`src/rtl/e1_rx_bd_pkg.sv`:
```
// rtl/e1_rx_bd_pkg.sv - shared E1 constants for the RX descriptor block
// Purpose: counter width and default multiframe/queue sizing shared across E1 RX files.
// Ports: none.
package e1_rx_bd_pkg;
    localparam int E1_STAT_W = 16;
    localparam int E1_MFW    = 7;
    localparam int E1_QLOG   = 4;
endpackage

```
`src/rtl/e1_rx_bd_if.sv`:
```
// rtl/e1_rx_bd_if.sv - descriptor, software and statistics signals of e1_rx_bd
// Purpose: bundles the capture-engine handshake, software queue access and counters.
// Ports: slave modport = e1_rx_bd side, master modport = capture engine / software side.
interface e1_rx_bd_if
    import e1_rx_bd_pkg::*;
#(
    parameter int MFW = E1_MFW
) ();
    logic [MFW-1:0]       bd_mf;
    logic                 bd_valid;
    logic [1:0]           bd_crc_e;
    logic                 bd_done;
    logic                 bd_miss;
    logic [MFW-1:0]       sw_empty_mf;
    logic                 sw_empty_we;
    logic                 sw_empty_full;
    logic [MFW-1:0]       sw_done_mf;
    logic [1:0]           sw_done_crc_e;
    logic                 sw_done_valid;
    logic                 sw_done_re;
    logic                 sw_flush;
    logic [E1_STAT_W-1:0] stat_miss;
    logic [E1_STAT_W-1:0] stat_ovfl;

    modport slave (
        input  bd_crc_e, bd_done, bd_miss, sw_empty_mf, sw_empty_we, sw_done_re, sw_flush,
        output bd_mf, bd_valid, sw_empty_full, sw_done_mf, sw_done_crc_e, sw_done_valid,
               stat_miss, stat_ovfl
    );

    modport master (
        output bd_crc_e, bd_done, bd_miss, sw_empty_mf, sw_empty_we, sw_done_re, sw_flush,
        input  bd_mf, bd_valid, sw_empty_full, sw_done_mf, sw_done_crc_e, sw_done_valid,
               stat_miss, stat_ovfl
    );
endinterface

```
`src/rtl/e1_bd_fifo.sv`:
```
// rtl/e1_bd_fifo.sv - generic first-word-fall-through descriptor queue
// Purpose: 2^QLOG-deep FWFT queue with registered valid/full flags and synchronous flush.
// Ports: clk, rst_n; i_flush clears; i_we/i_wdata push; i_re pops head;
//        o_rdata head entry (0 when empty), o_valid not-empty, o_full full.
module e1_bd_fifo #(
    parameter int W    = 8,
    parameter int QLOG = 4
) (
    input  logic         clk,
    input  logic         rst_n,
    input  logic         i_flush,
    input  logic         i_we,
    input  logic [W-1:0] i_wdata,
    input  logic         i_re,
    output logic [W-1:0] o_rdata,
    output logic         o_valid,
    output logic         o_full
);
    localparam int            DEPTH   = 1 << QLOG;
    localparam logic [QLOG:0] PTR_ONE = (QLOG+1)'(1);

    logic [W-1:0]  r_mem [DEPTH];
    logic [QLOG:0] r_wptr;
    logic [QLOG:0] r_rptr;
    logic          r_valid;
    logic          r_full;
    logic [QLOG:0] w_wptr_nxt;
    logic [QLOG:0] w_rptr_nxt;
    logic          w_pop;
    logic          w_push;

    // A pop frees a slot in the same edge, so a full queue still accepts a
    // push that coincides with a pop.
    assign w_pop  = i_re && r_valid;
    assign w_push = i_we && (!r_full || w_pop);

    always_comb begin
        w_wptr_nxt = r_wptr;
        w_rptr_nxt = r_rptr;
        if (i_flush) begin
            w_wptr_nxt = '0;
            w_rptr_nxt = '0;
        end else begin
            if (w_push) w_wptr_nxt = r_wptr + PTR_ONE;
            if (w_pop)  w_rptr_nxt = r_rptr + PTR_ONE;
        end
    end

    always_ff @(posedge clk or negedge rst_n) begin
        if (!rst_n) begin
            r_wptr  <= '0;
            r_rptr  <= '0;
            r_valid <= 1'b0;
            r_full  <= 1'b0;
        end else begin
            r_wptr  <= w_wptr_nxt;
            r_rptr  <= w_rptr_nxt;
            r_valid <= (w_wptr_nxt != w_rptr_nxt);
            r_full  <= (w_wptr_nxt[QLOG] != w_rptr_nxt[QLOG]) &&
                       (w_wptr_nxt[QLOG-1:0] == w_rptr_nxt[QLOG-1:0]);
        end
    end

    // Storage needs no reset: it is only visible through the valid gate below.
    always_ff @(posedge clk) begin
        if (w_push && !i_flush) r_mem[r_wptr[QLOG-1:0]] <= i_wdata;
    end

    assign o_rdata = r_valid ? r_mem[r_rptr[QLOG-1:0]] : '0;
    assign o_valid = r_valid;
    assign o_full  = r_full;
endmodule

```
`src/rtl/e1_rx_bd.sv`:
```
// rtl/e1_rx_bd.sv - E1 RX buffer-descriptor manager
// Purpose: hands free multiframe indices to the capture engine, queues completed
//          ones with their CRC flags for software, counts misses and overflows.
// Ports: clk, rst_n; bus (e1_rx_bd_if.slave) carrying bd_*, sw_* and stat_* signals.
module e1_rx_bd
    import e1_rx_bd_pkg::*;
#(
    parameter int MFW  = E1_MFW,
    parameter int QLOG = E1_QLOG
) (
    input  logic       clk,
    input  logic       rst_n,
    e1_rx_bd_if.slave  bus
);
    logic [MFW-1:0]       w_e_rdata;
    logic                 w_e_valid;
    logic                 w_e_full;
    logic [MFW+1:0]       w_d_rdata;
    logic                 w_d_valid;
    logic                 w_d_full;
    logic                 w_bd_take;
    logic                 w_d_pop;
    logic                 w_ovfl;
    logic [E1_STAT_W-1:0] r_stat_miss;
    logic [E1_STAT_W-1:0] r_stat_ovfl;

    assign w_bd_take = bus.bd_done && w_e_valid;
    assign w_d_pop   = bus.sw_done_re && w_d_valid;
    // The done queue silently rejects this push; the descriptor is still consumed.
    // A flush overrides the push, so nothing is counted as dropped then.
    assign w_ovfl    = w_bd_take && w_d_full && !w_d_pop && !bus.sw_flush;

    e1_bd_fifo #(.W(MFW), .QLOG(QLOG)) u_empty_q (
        .clk     (clk),
        .rst_n   (rst_n),
        .i_flush (bus.sw_flush),
        .i_we    (bus.sw_empty_we),
        .i_wdata (bus.sw_empty_mf),
        .i_re    (bus.bd_done),
        .o_rdata (w_e_rdata),
        .o_valid (w_e_valid),
        .o_full  (w_e_full)
    );

    e1_bd_fifo #(.W(MFW+2), .QLOG(QLOG)) u_done_q (
        .clk     (clk),
        .rst_n   (rst_n),
        .i_flush (bus.sw_flush),
        .i_we    (w_bd_take),
        .i_wdata ({w_e_rdata, bus.bd_crc_e}),
        .i_re    (bus.sw_done_re),
        .o_rdata (w_d_rdata),
        .o_valid (w_d_valid),
        .o_full  (w_d_full)
    );

    always_ff @(posedge clk or negedge rst_n) begin
        if (!rst_n) begin
            r_stat_miss <= '0;
            r_stat_ovfl <= '0;
        end else begin
            if (bus.bd_miss && (r_stat_miss != '1)) r_stat_miss <= r_stat_miss + 1'b1;
            if (w_ovfl && (r_stat_ovfl != '1))      r_stat_ovfl <= r_stat_ovfl + 1'b1;
        end
    end

    assign bus.bd_mf         = w_e_rdata;
    assign bus.bd_valid      = w_e_valid;
    assign bus.sw_empty_full = w_e_full;
    assign bus.sw_done_mf    = w_d_rdata[MFW+1:2];
    assign bus.sw_done_crc_e = w_d_rdata[1:0];
    assign bus.sw_done_valid = w_d_valid;
    assign bus.stat_miss     = r_stat_miss;
    assign bus.stat_ovfl     = r_stat_ovfl;
endmodule

```
`src/flat_wrapper.sv`:
```
// flat-port wrapper written by rule: the top's interface ports become plain ports
module e1_rx_bd_flat import e1_rx_bd_pkg::*;
#(
    parameter int MFW  = E1_MFW,
    parameter int QLOG = E1_QLOG
)
  (clk, rst_n, bus_bd_crc_e, bus_bd_done, bus_bd_miss, bus_sw_empty_mf, bus_sw_empty_we, bus_sw_done_re, bus_sw_flush, bus_bd_mf, bus_bd_valid, bus_sw_empty_full, bus_sw_done_mf, bus_sw_done_crc_e, bus_sw_done_valid, bus_stat_miss, bus_stat_ovfl);
  e1_rx_bd_if #(.MFW(MFW)) bus_i ();
  input  logic clk;
  input  logic rst_n;
  input wire logic [$bits(bus_i.bd_crc_e)-1:0] bus_bd_crc_e;
  input wire logic [$bits(bus_i.bd_done)-1:0] bus_bd_done;
  input wire logic [$bits(bus_i.bd_miss)-1:0] bus_bd_miss;
  input wire logic [$bits(bus_i.sw_empty_mf)-1:0] bus_sw_empty_mf;
  input wire logic [$bits(bus_i.sw_empty_we)-1:0] bus_sw_empty_we;
  input wire logic [$bits(bus_i.sw_done_re)-1:0] bus_sw_done_re;
  input wire logic [$bits(bus_i.sw_flush)-1:0] bus_sw_flush;
  output wire logic [$bits(bus_i.bd_mf)-1:0] bus_bd_mf;
  output wire logic [$bits(bus_i.bd_valid)-1:0] bus_bd_valid;
  output wire logic [$bits(bus_i.sw_empty_full)-1:0] bus_sw_empty_full;
  output wire logic [$bits(bus_i.sw_done_mf)-1:0] bus_sw_done_mf;
  output wire logic [$bits(bus_i.sw_done_crc_e)-1:0] bus_sw_done_crc_e;
  output wire logic [$bits(bus_i.sw_done_valid)-1:0] bus_sw_done_valid;
  output wire logic [$bits(bus_i.stat_miss)-1:0] bus_stat_miss;
  output wire logic [$bits(bus_i.stat_ovfl)-1:0] bus_stat_ovfl;
  assign bus_i.bd_crc_e = bus_bd_crc_e;
  assign bus_i.bd_done = bus_bd_done;
  assign bus_i.bd_miss = bus_bd_miss;
  assign bus_i.sw_empty_mf = bus_sw_empty_mf;
  assign bus_i.sw_empty_we = bus_sw_empty_we;
  assign bus_i.sw_done_re = bus_sw_done_re;
  assign bus_i.sw_flush = bus_sw_flush;
  assign bus_bd_mf = bus_i.bd_mf;
  assign bus_bd_valid = bus_i.bd_valid;
  assign bus_sw_empty_full = bus_i.sw_empty_full;
  assign bus_sw_done_mf = bus_i.sw_done_mf;
  assign bus_sw_done_crc_e = bus_i.sw_done_crc_e;
  assign bus_sw_done_valid = bus_i.sw_done_valid;
  assign bus_stat_miss = bus_i.stat_miss;
  assign bus_stat_ovfl = bus_i.stat_ovfl;
  e1_rx_bd #(.MFW(MFW), .QLOG(QLOG)) u_core (.clk(clk), .rst_n(rst_n), .bus(bus_i));
endmodule
```
`config.mk`:
```
export PLATFORM = asap7
export DESIGN_NAME = e1_rx_bd_flat
export DESIGN_NICKNAME = d
export VERILOG_FILES = /design/src/rtl/e1_rx_bd_pkg.sv /design/src/rtl/e1_rx_bd_if.sv /design/src/rtl/e1_bd_fifo.sv /design/src/rtl/e1_rx_bd.sv /design/src/flat_wrapper.sv
export SDC_FILE = /design/constraint.sdc
export NUM_CORES = 1
export LEC_CHECK = 0
export BUFFER_PORTS_ARGS = -buffer_cell BUFx2_ASAP7_75t_R
export CORE_ASPECT_RATIO = 0.5
export CORE_MARGIN = 1.2
export CORE_UTILIZATION = 50
export CORNER = TC
export CTS_CLUSTER_DIAMETER = 30
export DETAILED_ROUTE_END_ITERATION = 7
export GPL_ROUTABILITY_DRIVEN = 1
export HOLD_SLACK_MARGIN = 5.0
export PLACE_DENSITY_LB_ADDON = 0.2
export SETUP_SLACK_MARGIN = 10.0
export SYNTH_ARGS = -nofsm -noshare
export SYNTH_HDL_FRONTEND = slang
export SYNTH_SLANG_ARGS = --single-unit
```
`constraint.sdc`:
```
# times in ps, capacitances in fF
create_clock -name clk -period 405 [get_ports clk]
set_clock_uncertainty 10 [all_clocks]
set_input_delay 81 -clock clk [delete_from_list [all_inputs] [get_ports clk]]
set_output_delay 81 -clock clk [all_outputs]
set_load 1 [all_outputs]
```
==> impl_summary.md, run 1 <==
Global route
The via count of the first global-routing pass is ~14000. Entering global routing, the biggest net connects 50 pins. The first global-routing pass estimated roughly 7500 um of wire. The global router's overall resource usage is between 10% and 20%. For this run the aggregate overflow at the end of global routing stands at 0.

Worst setup path
The critical path runs through a total of 8 cells. The critical path arrival is between 300 and 400 ps. The critical path goes through BUFx3 > BUFx24 > NAND2x1 > OA211x2 > OR3x1 > OA211x2 > OA21x2 > BUFx3. The category of the worst setup path capture point is an output port. The setup path with the least slack is of type reg2out. The highest-delay cell along the critical path is DFFASRHQNx1. The worst setup path is launched from a flip-flop. The worst endpoint required time is between 300 and 400 ps.

In this run the worst path has a maximum fanout of 19. The critical register-to-register path startpoint is u_core.u_done_q.r_rptr[0]. On the worst path, the slowest cell contributes a delay of approximately 61 ps. The depth of the worst register-to-register path is 9. The count of buffer and inverter cells on the critical path is 3. Tracing the worst setup path back leads to its startpoint at u_core.u_empty_q.r_rptr[0]. The kind of cell adding the most delay to the critical path is compound AO/OA/AOI/OAI gates.

STA
The maximum achievable frequency is between 2000 and 2500 MHz. The total count of max-transition violations in the final report came to 0. The setup TNS is -954 ps. The worst path uses 116% of the clock period. The total count of hold-check failures in the final report was 0.

The final hold slack is about 12 ps. Measured against its own limit, the worst slew margin works out to between 40% and 50%. The final count of negative-setup-slack endpoints is 16. Setup repair after global routing could not meet its margin everywhere. The actual transition at the worst max-transition pin is 176 ps. The time the worst path needs with I/O delays and setup is around 470 ps. The setup slack after layout is -66.5 ps.

Place
The setup slack after placement is around 19 ps. In this run the tool buffered the top-level ports with 66 buffer cells. At the end of routability-driven placement, the weighted congestion stood at approximately 0.57. The estimated wirelength of the detail-placed design is ~3100 um.

Drt
The total via count in the routed design is about 16000. The length of routed wiring on M2 is 2070 um. The residual antenna-violating net count after detailed routing is 0. The length of routed M3 wiring is 2300 um.

The highest metal layer with signal wires is M5. For this run, the detailed router's first-pass iteration total came to 4. In this run, the number of DRC markers left after iteration 0 of detailed routing was 452. The average wire length per cell after detail routing is ~2.4 um. The routed design has 4910 um of wire. Dividing the detail-routed via count by the number of cells gives 7.81. Detailed routing placed a total of 426 um of wire on M4. After detailed routing, the number of remaining DRC violations is 0.

Final layout
The library cells used most frequently in the layout, excluding fill and tap cells, are NAND2x1, DFFHQNx1, OA21x2. The number of filler cells placed in the layout is between 2000 and 2500. Leaving out fill and tap cells, the most frequent cell in the layout is NAND2x1. After the last flow step, the layout net total stands at ~1900. The number of diodes added for antenna fixing is 0. Summing all multi-input logic gate instances after layout gives 112 sq um. The register area is between 90 and 100 sq um. Relative to the synthesized area, the layout overhead comes to 9.11%.

In the final layout, the share of cells above drive strength 1 is between 30% and 40%.

Yosys
In the post-synthesis netlist, the biggest area contributors are DFFHQNx1, NAND2x1, OA21x2. The synthesized design spends more area on one cell type than any other, namely DFFHQNx1. The share of the Yosys chip area taken by registers is 42.4%. Dividing the synthesized area by the synthesized cell count gives between 0.1 and 0.15 sq um. The netlist area before placement is approximately 230 sq um. The yosys synthesis warning count is 1. Summed over its instances, the top area cell type makes up between 30% and 40% of the synthesized netlist area.

The register bit total from synthesis is ~310. After technology mapping, the gate count stands at 1768. The number of distinct library cells after synthesis is 35.

Die
The number of primary I/O pins is 67. In this run the horizontal extent of the chip is approximately 32 um. The die covers around 570 sq um. The total core area is ~450 sq um. The height of the chip is roughly 17 um. Once the floorplan was initialized, standard cells occupied 50.7% of the core. The initialized floorplan defines 55 standard-cell rows.

Pwr
The total power is 0.00230 W. The leakage power is 250 nW. The maximum resistive drop on vdd is approximately 3.5 mV. In this run the power density over the cells is about 9300 nW/um^2.

Status
The checks that failed: negative setup slack. The run finished, with violations left.

Clock tree
In this run the number of H-tree levels came out at 1. The sink count of the clock tree is 312. The number of CTS-inserted buffers is 16.

The register clock-pin slew on the reported worst setup and hold paths is approximately 18 ps. TritonCTS built the clock tree. The master cell of the clock root buffer is BUFx8. The largest buffer count on any clock path is 3. The insertion delay of the later-clocked pin in the worst-skew pair is 89 ps.

Run
The tool flagged a number of max-cap violations equal to 0.

Hold path
The tightest min-delay check is of the in2async type.
metrics by stage:
step	cells	utilization, %	instance area [sq um]
final	2022	55.4	247
after global routing	2022	55.4	247
after CTS	2017	55.1	246
after detailed placement	1963	52.5	234
after global placement	1963	52.5	234
after floorplan	1823	-	229
worst register-to-register path, delay by kind of cell, from the launching register on:
kind	cells	stage delay [ps]
buffers and inverters	3	89
DFF	1	70
AOI/OAI and AO/OA	4	132
and+or+nand+nor	2	57
final timing paths:
check | to | slack [ps]
max in group asynchronous | u_core.u_done_q.r_rptr[1] | 297
min in group clk | u_core.bus.stat_miss[11] | 25
worst min register to register | u_core.bus.stat_ovfl[5] | 52
worst max-delay path | bus_bd_mf[3] | -66
worst min-delay path | u_core.bus.stat_miss[0] | 12
worst max register to register | u_core.u_done_q.o_valid | 29
cell type report:
| type | instances | share of cell area, % |
|---|---|---|
| Multi-Input combinational cell | 1129 | 45.4 |
| Sequential cell | 312 | 38.8 |
| Timing Repair Buffer | 165 | 7.14 |
| Inverter | 194 | 3.44 |
| Clock buffer | 25 | 2.40 |
| Tap cell | 138 | 1.63 |
| Tie cell | 56 | 0.992 |
| Clock inverter | 3 | 0.106 |
power by group:
group | switching, W | total [W] | leakage (nW) | internal [W]
sequential | 0.0000657 | 0.00107 | 64.5 | 0.00101
combinational | 0.000276 | 0.000611 | 177 | 0.000335
clock | 0.000314 | 0.000618 | 9.28 | 0.000304
cell usage after synthesis, drive strengths merged:
cell type	n
AND4	9
AND5	3
NOR3	3
AOI211	4
DFFASRHQN	56
AO211	2
XNOR2	27
OR3	83
AO21	144
TIEHI	1
AOI21	8
OR5	6
INV	194
NAND3	3
OR2	8
XOR2	3
OA21	239
AO32	2
AND2	19
OAI21	11
AO221	1
NAND2	296
NOR2	50
AO31	4
BUF	132
DFFHQN	256
OR4	20
AND3	53
OA211	129
OA31	2
routing by layer:
layer	up-vias	GRT usage, %
M7	-	0
M6	0	0
M5	0	1.52
M4	96	1.78
M3	771	20.2
M2	8864	26.3
M1	6057	-
logic make-up (layout without fill, tap and decap cells):
family	Yosys count	in the layout	synth area share (%)
other cells	1	56	0.0193
simple gates	553	553	21.9
buf+inv	326	387	8.29
xor+xnor	30	30	2.15
flops	312	312	42.4
compound gates	546	546	25.3
repair_timing:
action                                 CTS  global route
setup buffers                           10             6
setup endpoints to repair               16            16
cloned                                  14             4
endpoints found under the hold margin    7             0
resized for setup                       53            28
hold buffers                             2             0
pin swaps                               18            38
sequential cells by signal, indices dropped and copies added (netlist names):
register and count:
u_core.u_empty_q.r_mem 112, u_core.u_done_q.r_mem 144, u_core.u_done_q.r_wptr 5, u_core.bus.stat_ovfl 16
u_core.u_done_q.o_full 1, u_core.u_empty_q.o_valid 1, u_core.u_empty_q.o_full 1, u_core.u_empty_q.r_rptr 5
u_core.u_done_q.o_valid 1, u_core.u_done_q.r_rptr 5, u_core.u_empty_q.r_wptr 5, u_core.bus.stat_miss 16
No activity file was read; power rests on OpenSTA's default activity.
==> run 2: changes to the inputs <==
==> constraint.sdc (replaced) <==
# times in ps, capacitances in fF
create_clock -name clk -period 543 [get_ports clk]
set_clock_uncertainty 10 [all_clocks]
set_input_delay 108.6 -clock clk [delete_from_list [all_inputs] [get_ports clk]]
set_output_delay 108.6 -clock clk [all_outputs]
set_load 1 [all_outputs]
==> impl_summary.md, run 2 (synthesis gave the netlist of run 1 again) <==
Status
The flow ran to the end, and the final reports show no timing, DRC or antenna violations.

Clock tree
The CTS H-tree depth is 1 (unchanged). The insertion delay of the later-clocked pin in the worst-skew pair is 87 ps (-2 ps). The tree is rooted in a BUFx8. The total of hold buffers inserted after clock tree synthesis was 0 (-2).

The sink count of the clock tree is 312 (unchanged). The register clock-pin slew on the reported worst setup and hold paths was 20 ps (+2 ps). The largest buffer count on any clock path is 3 (unchanged). The number of CTS-inserted buffers is 17 (+1). The CTS tree is built.

Final layout
The final net count came to 1827 (-3.3%). The register area was 95.9 sq um (unchanged). The area used by multi-input combinational logic is 112 sq um (-0.57%).

The number of diodes added for antenna fixing came to 0 (unchanged). The core utilization of the finished layout was 53.3% (-2.0 points). The leading cell type in the layout, fill and taps excluded is NAND2x1.

The number of flip-flops under the largest register name is 144 (unchanged). The share of final-layout standard cells stronger than drive strength 1 came to 30.9% (-2.8 points). The number of filler cells placed in the layout is 2420 (-0.90%). The growth of design area from synthesis to finish is 5.09%.

Leaving out fill and tap cells, the most frequent cells in the layout are NAND2x1, DFFHQNx1, OA21x2.

Pwr
The leakage power is 229 nW (-8.4%). The ratio of total power to cell area came to 7030 nW/um^2 (-25%). The maximum resistive drop on vdd is 2.81 mV (-20%).

STA
The total count of hold-check failures in the final report came to 0 (unchanged). The maximum achievable frequency is around 1900 MHz. The total count of max-transition violations in the final report is 0 (unchanged). The time the worst path needs with I/O delays and setup is 521 ps. The actual transition at the worst max-transition pin is 200 ps (+24.1 ps). The final count of negative-setup-slack endpoints is 0 (-16). Dividing the final minimum period by the clock period gives between 90% and 100%. The setup slack after layout is 21.9 ps (+88.4 ps). The setup TNS is 0 ps (+954 ps). The worst slew margin relative to its limit came to 37.4% (-7.5 points).

Setup repair after global routing left no endpoint under its margin.

Global route
The global router's overall resource usage is 9.74% (-0.50 points). The via count of the first global-routing pass is 13300 (-3.8%). The sum of overflow across all layers after global routing is 0 (unchanged). The maximum number of pins on one net before global-route repair came to 127 (+150%). The global-route wire length before repair was 7130 um (-4.6%).

Worst setup path
The critical path arrival is 402 ps (+22 ps). The count of buffer and inverter cells on the critical path is 3 (unchanged). The kind of cell adding the most delay to the critical path is compound AO/OA/AOI/OAI gates. By instance count, the cell type seen most on the critical path is OA211x2.

The slowest stage of the critical path belongs to the cell DFFASRHQNx1. By startpoint and endpoint, the worst setup path is classified as reg2out. The worst endpoint required time was 424 ps (+110 ps). The worst setup path is captured at an output port. The maximum net fanout on the critical path is 28 (+9). The critical path launch point type is a flip-flop. Traced cell by cell, the critical path runs through BUFx6f > BUFx4 > OA211x2 > OR3x1 > OA211x2 > OA21x2 > BUFx2. The highest cell delay on the worst timing path is 67 ps (+5 ps).

Die
The total core area was 446 sq um (unchanged). The initial core utilization came to 50.7% (unchanged). The area of the die was 566 sq um (unchanged). The die outline width is 32.5 um (unchanged).

The height of the chip came to 17.4 um (unchanged). The number of standard-cell rows in the floorplan is 55 (unchanged). The number of primary I/O pins is 67 (unchanged).

Drt
The total via count in the routed design came to 15600 (-1.5%). The residual antenna-violating net count after detailed routing is 0 (unchanged). The ratio of routed vias to standard cells is 7.94 (+1.7%).

The violation count after the first detailed-routing iteration is 323 (-29%). The average wire length per cell after detail routing is 2.45 um (+0.73%). The routed wire length is 4790 um (-2.4%). The number of detailed-route iterations in the first pass was 4 (unchanged). The post-detailed-route DRC marker count came to 0 (unchanged).

Place
The number of port buffers is 66 (unchanged). The setup slack after placement is 92.8 ps (+74.1 ps). The estimated wirelength of the detail-placed design was 3010 um (-4.2%). The global placer's final weighted congestion is 0.557 (-2.8%).

Hold path
The worst hold path belongs to the class in2async.

Run
The number of max-capacitance violations reported is 0 (unchanged).
==> run 2: cell count changes in the layout (fill, tap and decap cells not counted), moves of 2 or more <==
cell / change
BUFx10: -5
BUFx12: +2
BUFx12f: -9
BUFx2: +14
BUFx3: -45
BUFx4: +2
BUFx4f: -11
BUFx6f: -12
NAND2x1: +11
NAND2x2: -11
==> run 2: path summary, 6_finish.rpt <==
kind | start | end | slack (ps) | depth (start not counted)
min | rst_n | u_core.bus.stat_miss[3] | 34 | 1
max | u_core.u_empty_q.r_rptr[0] | bus_bd_mf[0] | 22 | 7
min in group clk | u_core.bus.stat_miss[14] | u_core.bus.stat_miss[14] | 53 | 1
max reg2reg | u_core.u_empty_q.o_valid | u_core.u_empty_q.r_mem[2][4] | 111 | 7
min reg2reg | u_core.bus.stat_miss[14] | u_core.bus.stat_miss[14] | 53 | 1
max in group asynchronous | rst_n | u_core.u_done_q.r_wptr[1] | 369 | 2
==> run 2: worst register-to-register path, stage delays in order (launching register included) <==
cell and delay (ps):
DFFASRHQNx1 78, INVx1 36, BUFx3 41, AO21x1 47, AND4x1 78, NAND2x1 73
NAND2x1 29, OA21x2 25
==> run 2: through the flow <==
stage,hold slack (ps),cell area (sq um),power (W),instances
after global routing,37.7,238,0.00172,1959
after CTS,40.3,236,0.00167,1950
after floorplan,49.4,229,0.00116,1823
after detailed placement,53.3,230,0.00122,1921
final,34.2,238,0.00167,1959
after global placement,52.3,230,0.00122,1921
==> run 2: cell type report <==
cell class | instances | share of cell area (%)
Clock inverter | 3 | 0.135
Sequential cell | 312 | 40.3
Inverter | 194 | 3.58
Clock buffer | 26 | 2.47
Timing Repair Buffer | 101 | 3.84
Tap cell | 138 | 1.69
Multi-Input combinational cell | 1129 | 46.9
Tie cell | 56 | 1.03
==> run 2: power by group <==
part | leakage (nW) | internal, W | switching, W | total (W)
Combinational | 156 | 0.000218 | 0.000192 | 0.000411
Clock | 9.23 | 0.000224 | 0.000236 | 0.000460
Sequential | 64.5 | 0.000752 | 0.0000490 | 0.000801
==> run 2: repair_timing <==
item	4_1_cts	5_1_grt
endpoints found under the hold margin	0	0
gates resized for setup	5	2
cloned	0	4
endpoints found under the setup margin	7	9
setup buffers	0	5
pin swaps	0	3
==> run 2: metal layers <==
metal | wire, um | track usage [%] | up-vias
M1 | - | - | 5930
M2 | 2030 | 25.2 | 8700
M3 | 2220 | 19.1 | 831
M4 | 441 | 1.75 | 92
M5 | 101 | 1.34 | 0
M6 | 0 | 0 | 0
M7 | 0 | 0 | -
==> run 3: changes to the inputs <==
--- a/config.mk
+++ b/config.mk
@@ -8,7 +8,7 @@
 export BUFFER_PORTS_ARGS = -buffer_cell BUFx2_ASAP7_75t_R
 export CORE_ASPECT_RATIO = 0.5
 export CORE_MARGIN = 1.2
-export CORE_UTILIZATION = 50
+export CORE_UTILIZATION = 48
 export CORNER = TC
 export CTS_CLUSTER_DIAMETER = 30
 export DETAILED_ROUTE_END_ITERATION = 7
==> impl_summary.md, run 3 (synthesis gave the netlist of run 1 again) <==
Final layout
The share of final-layout standard cells stronger than drive strength 1 came to 30.7% (-0.11 points). The number of flip-flops under the largest register name is 144 (unchanged). The final net count was 1824 (-0.16%). The area growth from synthesis to layout is 5.27%. The number of diodes added for antenna fixing is 0 (unchanged).

In the layout the commonest cells are NAND2x1, DFFHQNx1, OA21x2. The leading cell type in the layout, fill and taps excluded is NAND2x1.

Worst setup path
On the critical path, the stage with the largest delay is an instance of DFFASRHQNx1. The highest cell delay on the worst timing path was 86 ps (+19 ps). The startpoint of the worst setup timing path is u_core.u_done_q.r_rptr[0]. STA classifies the critical path startpoint as a flip-flop. The reg-to-reg endpoint is u_core.u_done_q.r_mem[11][7].

Broken down by cell family, the worst path's largest delay share belongs to flip-flops. The worst endpoint required time came to 424 ps (about the same). Walking the worst path, the cells encountered are BUFx10 > OA211x2 > OR3x1 > AND3x1 > OA21x2 > BUFx2. The depth of the worst register-to-register path is 7 (unchanged).

The critical path arrival is 401 ps (about the same). The maximum net fanout on the critical path is 55 (+96%). The worst reg-to-reg setup slack is 132 ps (+21 ps). The worst setup path is captured at an output port. The number of gates on the worst path with buffers counted came to 6 (-1). The critical path start-end classification is reg2out. The endpoint of the worst setup timing path is bus_sw_done_mf[0]. The startpoint identified for the worst register-to-register timing path is u_core.u_empty_q.o_valid.

The count of buffer and inverter cells on the critical path is 2 (-1).

Pwr
The leakage power was 230 nW (about the same). The maximum resistive drop on vdd came to 3.33 mV (+18%). The ratio of total power to cell area is 7110 nW/um^2 (+1.1%).

Drt
The total via count in the routed design was 15400 (-0.86%). The routed wire length was 4700 um (-1.9%). The post-detailed-route DRC marker count is 0 (unchanged).

The number of detailed-route iterations in the first pass is 4 (unchanged). The average wire length per cell after detail routing is 2.40 um (-1.9%). The residual antenna-violating net count after detailed routing is 0 (unchanged). The violation count after the first detailed-routing iteration is 401 (+24%). The ratio of routed vias to standard cells is 7.87 (-0.86%).

STA
The ratio of final minimum period to clock period is 95.8% (-0.20 points). The time the worst path needs with I/O delays and setup is 520 ps (-1.07 ps). The maximum achievable frequency was 1920 MHz (+0.21%). The total count of hold-check failures in the final report is 0 (unchanged). Setup repair after global routing left no endpoint under its margin. The worst slew margin relative to its limit was 46.1% (+8.7 points). The final count of negative-setup-slack endpoints is 0 (unchanged). The actual transition at the worst max-transition pin is 173 ps (-27.7 ps). The setup slack after layout is 23.0 ps (+1.07 ps). The setup TNS is 0 ps (unchanged). The total count of max-transition violations in the final report is 0 (unchanged).

Clock tree
The number of CTS-inserted buffers came to 17 (unchanged). The master cell of the clock root buffer is BUFx8. The total of hold buffers inserted after clock tree synthesis is 0 (unchanged). The insertion delay of the later-clocked pin in the worst-skew pair is 88 ps (about the same).

The sink count of the clock tree is 312 (unchanged). The CTS H-tree depth is 1 (unchanged). The CTS tree is built. The register clock-pin slew on the reported worst setup and hold paths is 19 ps (about the same). The largest buffer count on any clock path is 3 (unchanged).

Place
The number of port buffers is 66 (unchanged). The estimated wirelength of the detail-placed design was 3020 um (+0.27%). The global placer's final weighted congestion is 0.553 (-0.77%). The setup slack after placement was 93.0 ps (+0.162 ps).

Die
The total core area was 463 sq um (+3.8%). The initial core utilization was 48.9% (-1.9 points). The area of the die is 588 sq um (+3.7%). The number of standard-cell rows in the floorplan is 56 (+1.8%). The number of primary I/O pins is 67 (unchanged). The die outline width was 33.1 um (+1.9%). The height of the chip was 17.8 um (+1.8%).

Global route
The global router's overall resource usage is 9.28% (-0.46 points). The maximum number of pins on one net before global-route repair came to 57 (-55%). The via count of the first global-routing pass is 13300 (+0.44%).

The global-route wire length before repair came to 7170 um (+0.48%). The sum of overflow across all layers after global routing is 0 (unchanged).

Run
The number of max-capacitance violations reported is 0 (unchanged).

Status
The flow ran to the end, and the final reports show no timing, DRC or antenna violations.

Hold path
The kind of path behind the tightest hold check is in2async.
[run 3: cell types whose count changed in the layout (fill, tap and decap cells not counted), sizes merged]
cell / change
BUF: -3
INV: -1
CKINVDC: +1
[run 3: how the worst min path moves through the flow]
stage	start	end	slack [ps]	cells after the start
after floorplan	u_core.bus.stat_miss[14]	u_core.bus.stat_miss[14]	49	1
after global placement	u_core.bus.stat_ovfl[5]	u_core.bus.stat_ovfl[5]	53	1
after detailed placement	u_core.bus.stat_ovfl[5]	u_core.bus.stat_ovfl[5]	53	1
after CTS	rst_n	u_core.bus.stat_miss[2]	27	1
after global routing	rst_n	u_core.bus.stat_miss[2]	29	1
final	rst_n	u_core.bus.stat_miss[2]	31	1
[run 3: worst register-to-register path: stages (launching register included)]
cell and delay [ps]:
DFFASRHQNx1 79, INVx1 22, BUFx3 38, AND3x1 50, NAND2x1 31, OR4x1 104
NAND2x1 34, OA21x2 26
[run 3: cell type report]
type	instances	area [sq um]
inverter	194	8.51
tie	56	2.45
fill	2460	225
sequential	312	95.9
multi-input combinational	1129	112
tap	141	4.11
clock buffer	26	6.27
clock inverter	3	0.583
timing repair buffer	98	8.78
[run 3: per-stage QoR]
stage	total power (W)	hold slack [ps]	cell area (sq um)	utilization [%]	cells
final	0.00169	30.5	238	51.4	1959
after CTS	0.00170	27.2	238	51.3	1957
after floorplan	0.00116	49.4	229	-	1823
after global placement	0.00122	52.7	230	49.8	1925
after detailed placement	0.00122	53.0	230	49.8	1925
after global routing	0.00174	29.3	238	51.4	1959
[run 3: timing repair]
action                                  CTS  global route
setup buffers                             2             1
cloned                                    1             1
pin swaps                                 0             2
endpoints found under the setup margin    7             6
gates resized for setup                   1             0
[run 3: routing by layer]
metal / global-route usage [%] / up-vias / wire (um)
M3: 18.0 / 782 / 2190
M4: 1.57 / 107 / 375
M6: 0 / 0 / 0
M5: 1.35 / 0 / 104
M1: - / 5925 / -
M2: 24.2 / 8605 / 2030
M7: 0 / - / 0
[run 3: power breakdown]
part	total (W)	switching, W	internal (W)
registers	0.000802	0.0000498	0.000752
clock network	0.000484	0.000240	0.000245
logic	0.000406	0.000191	0.000215
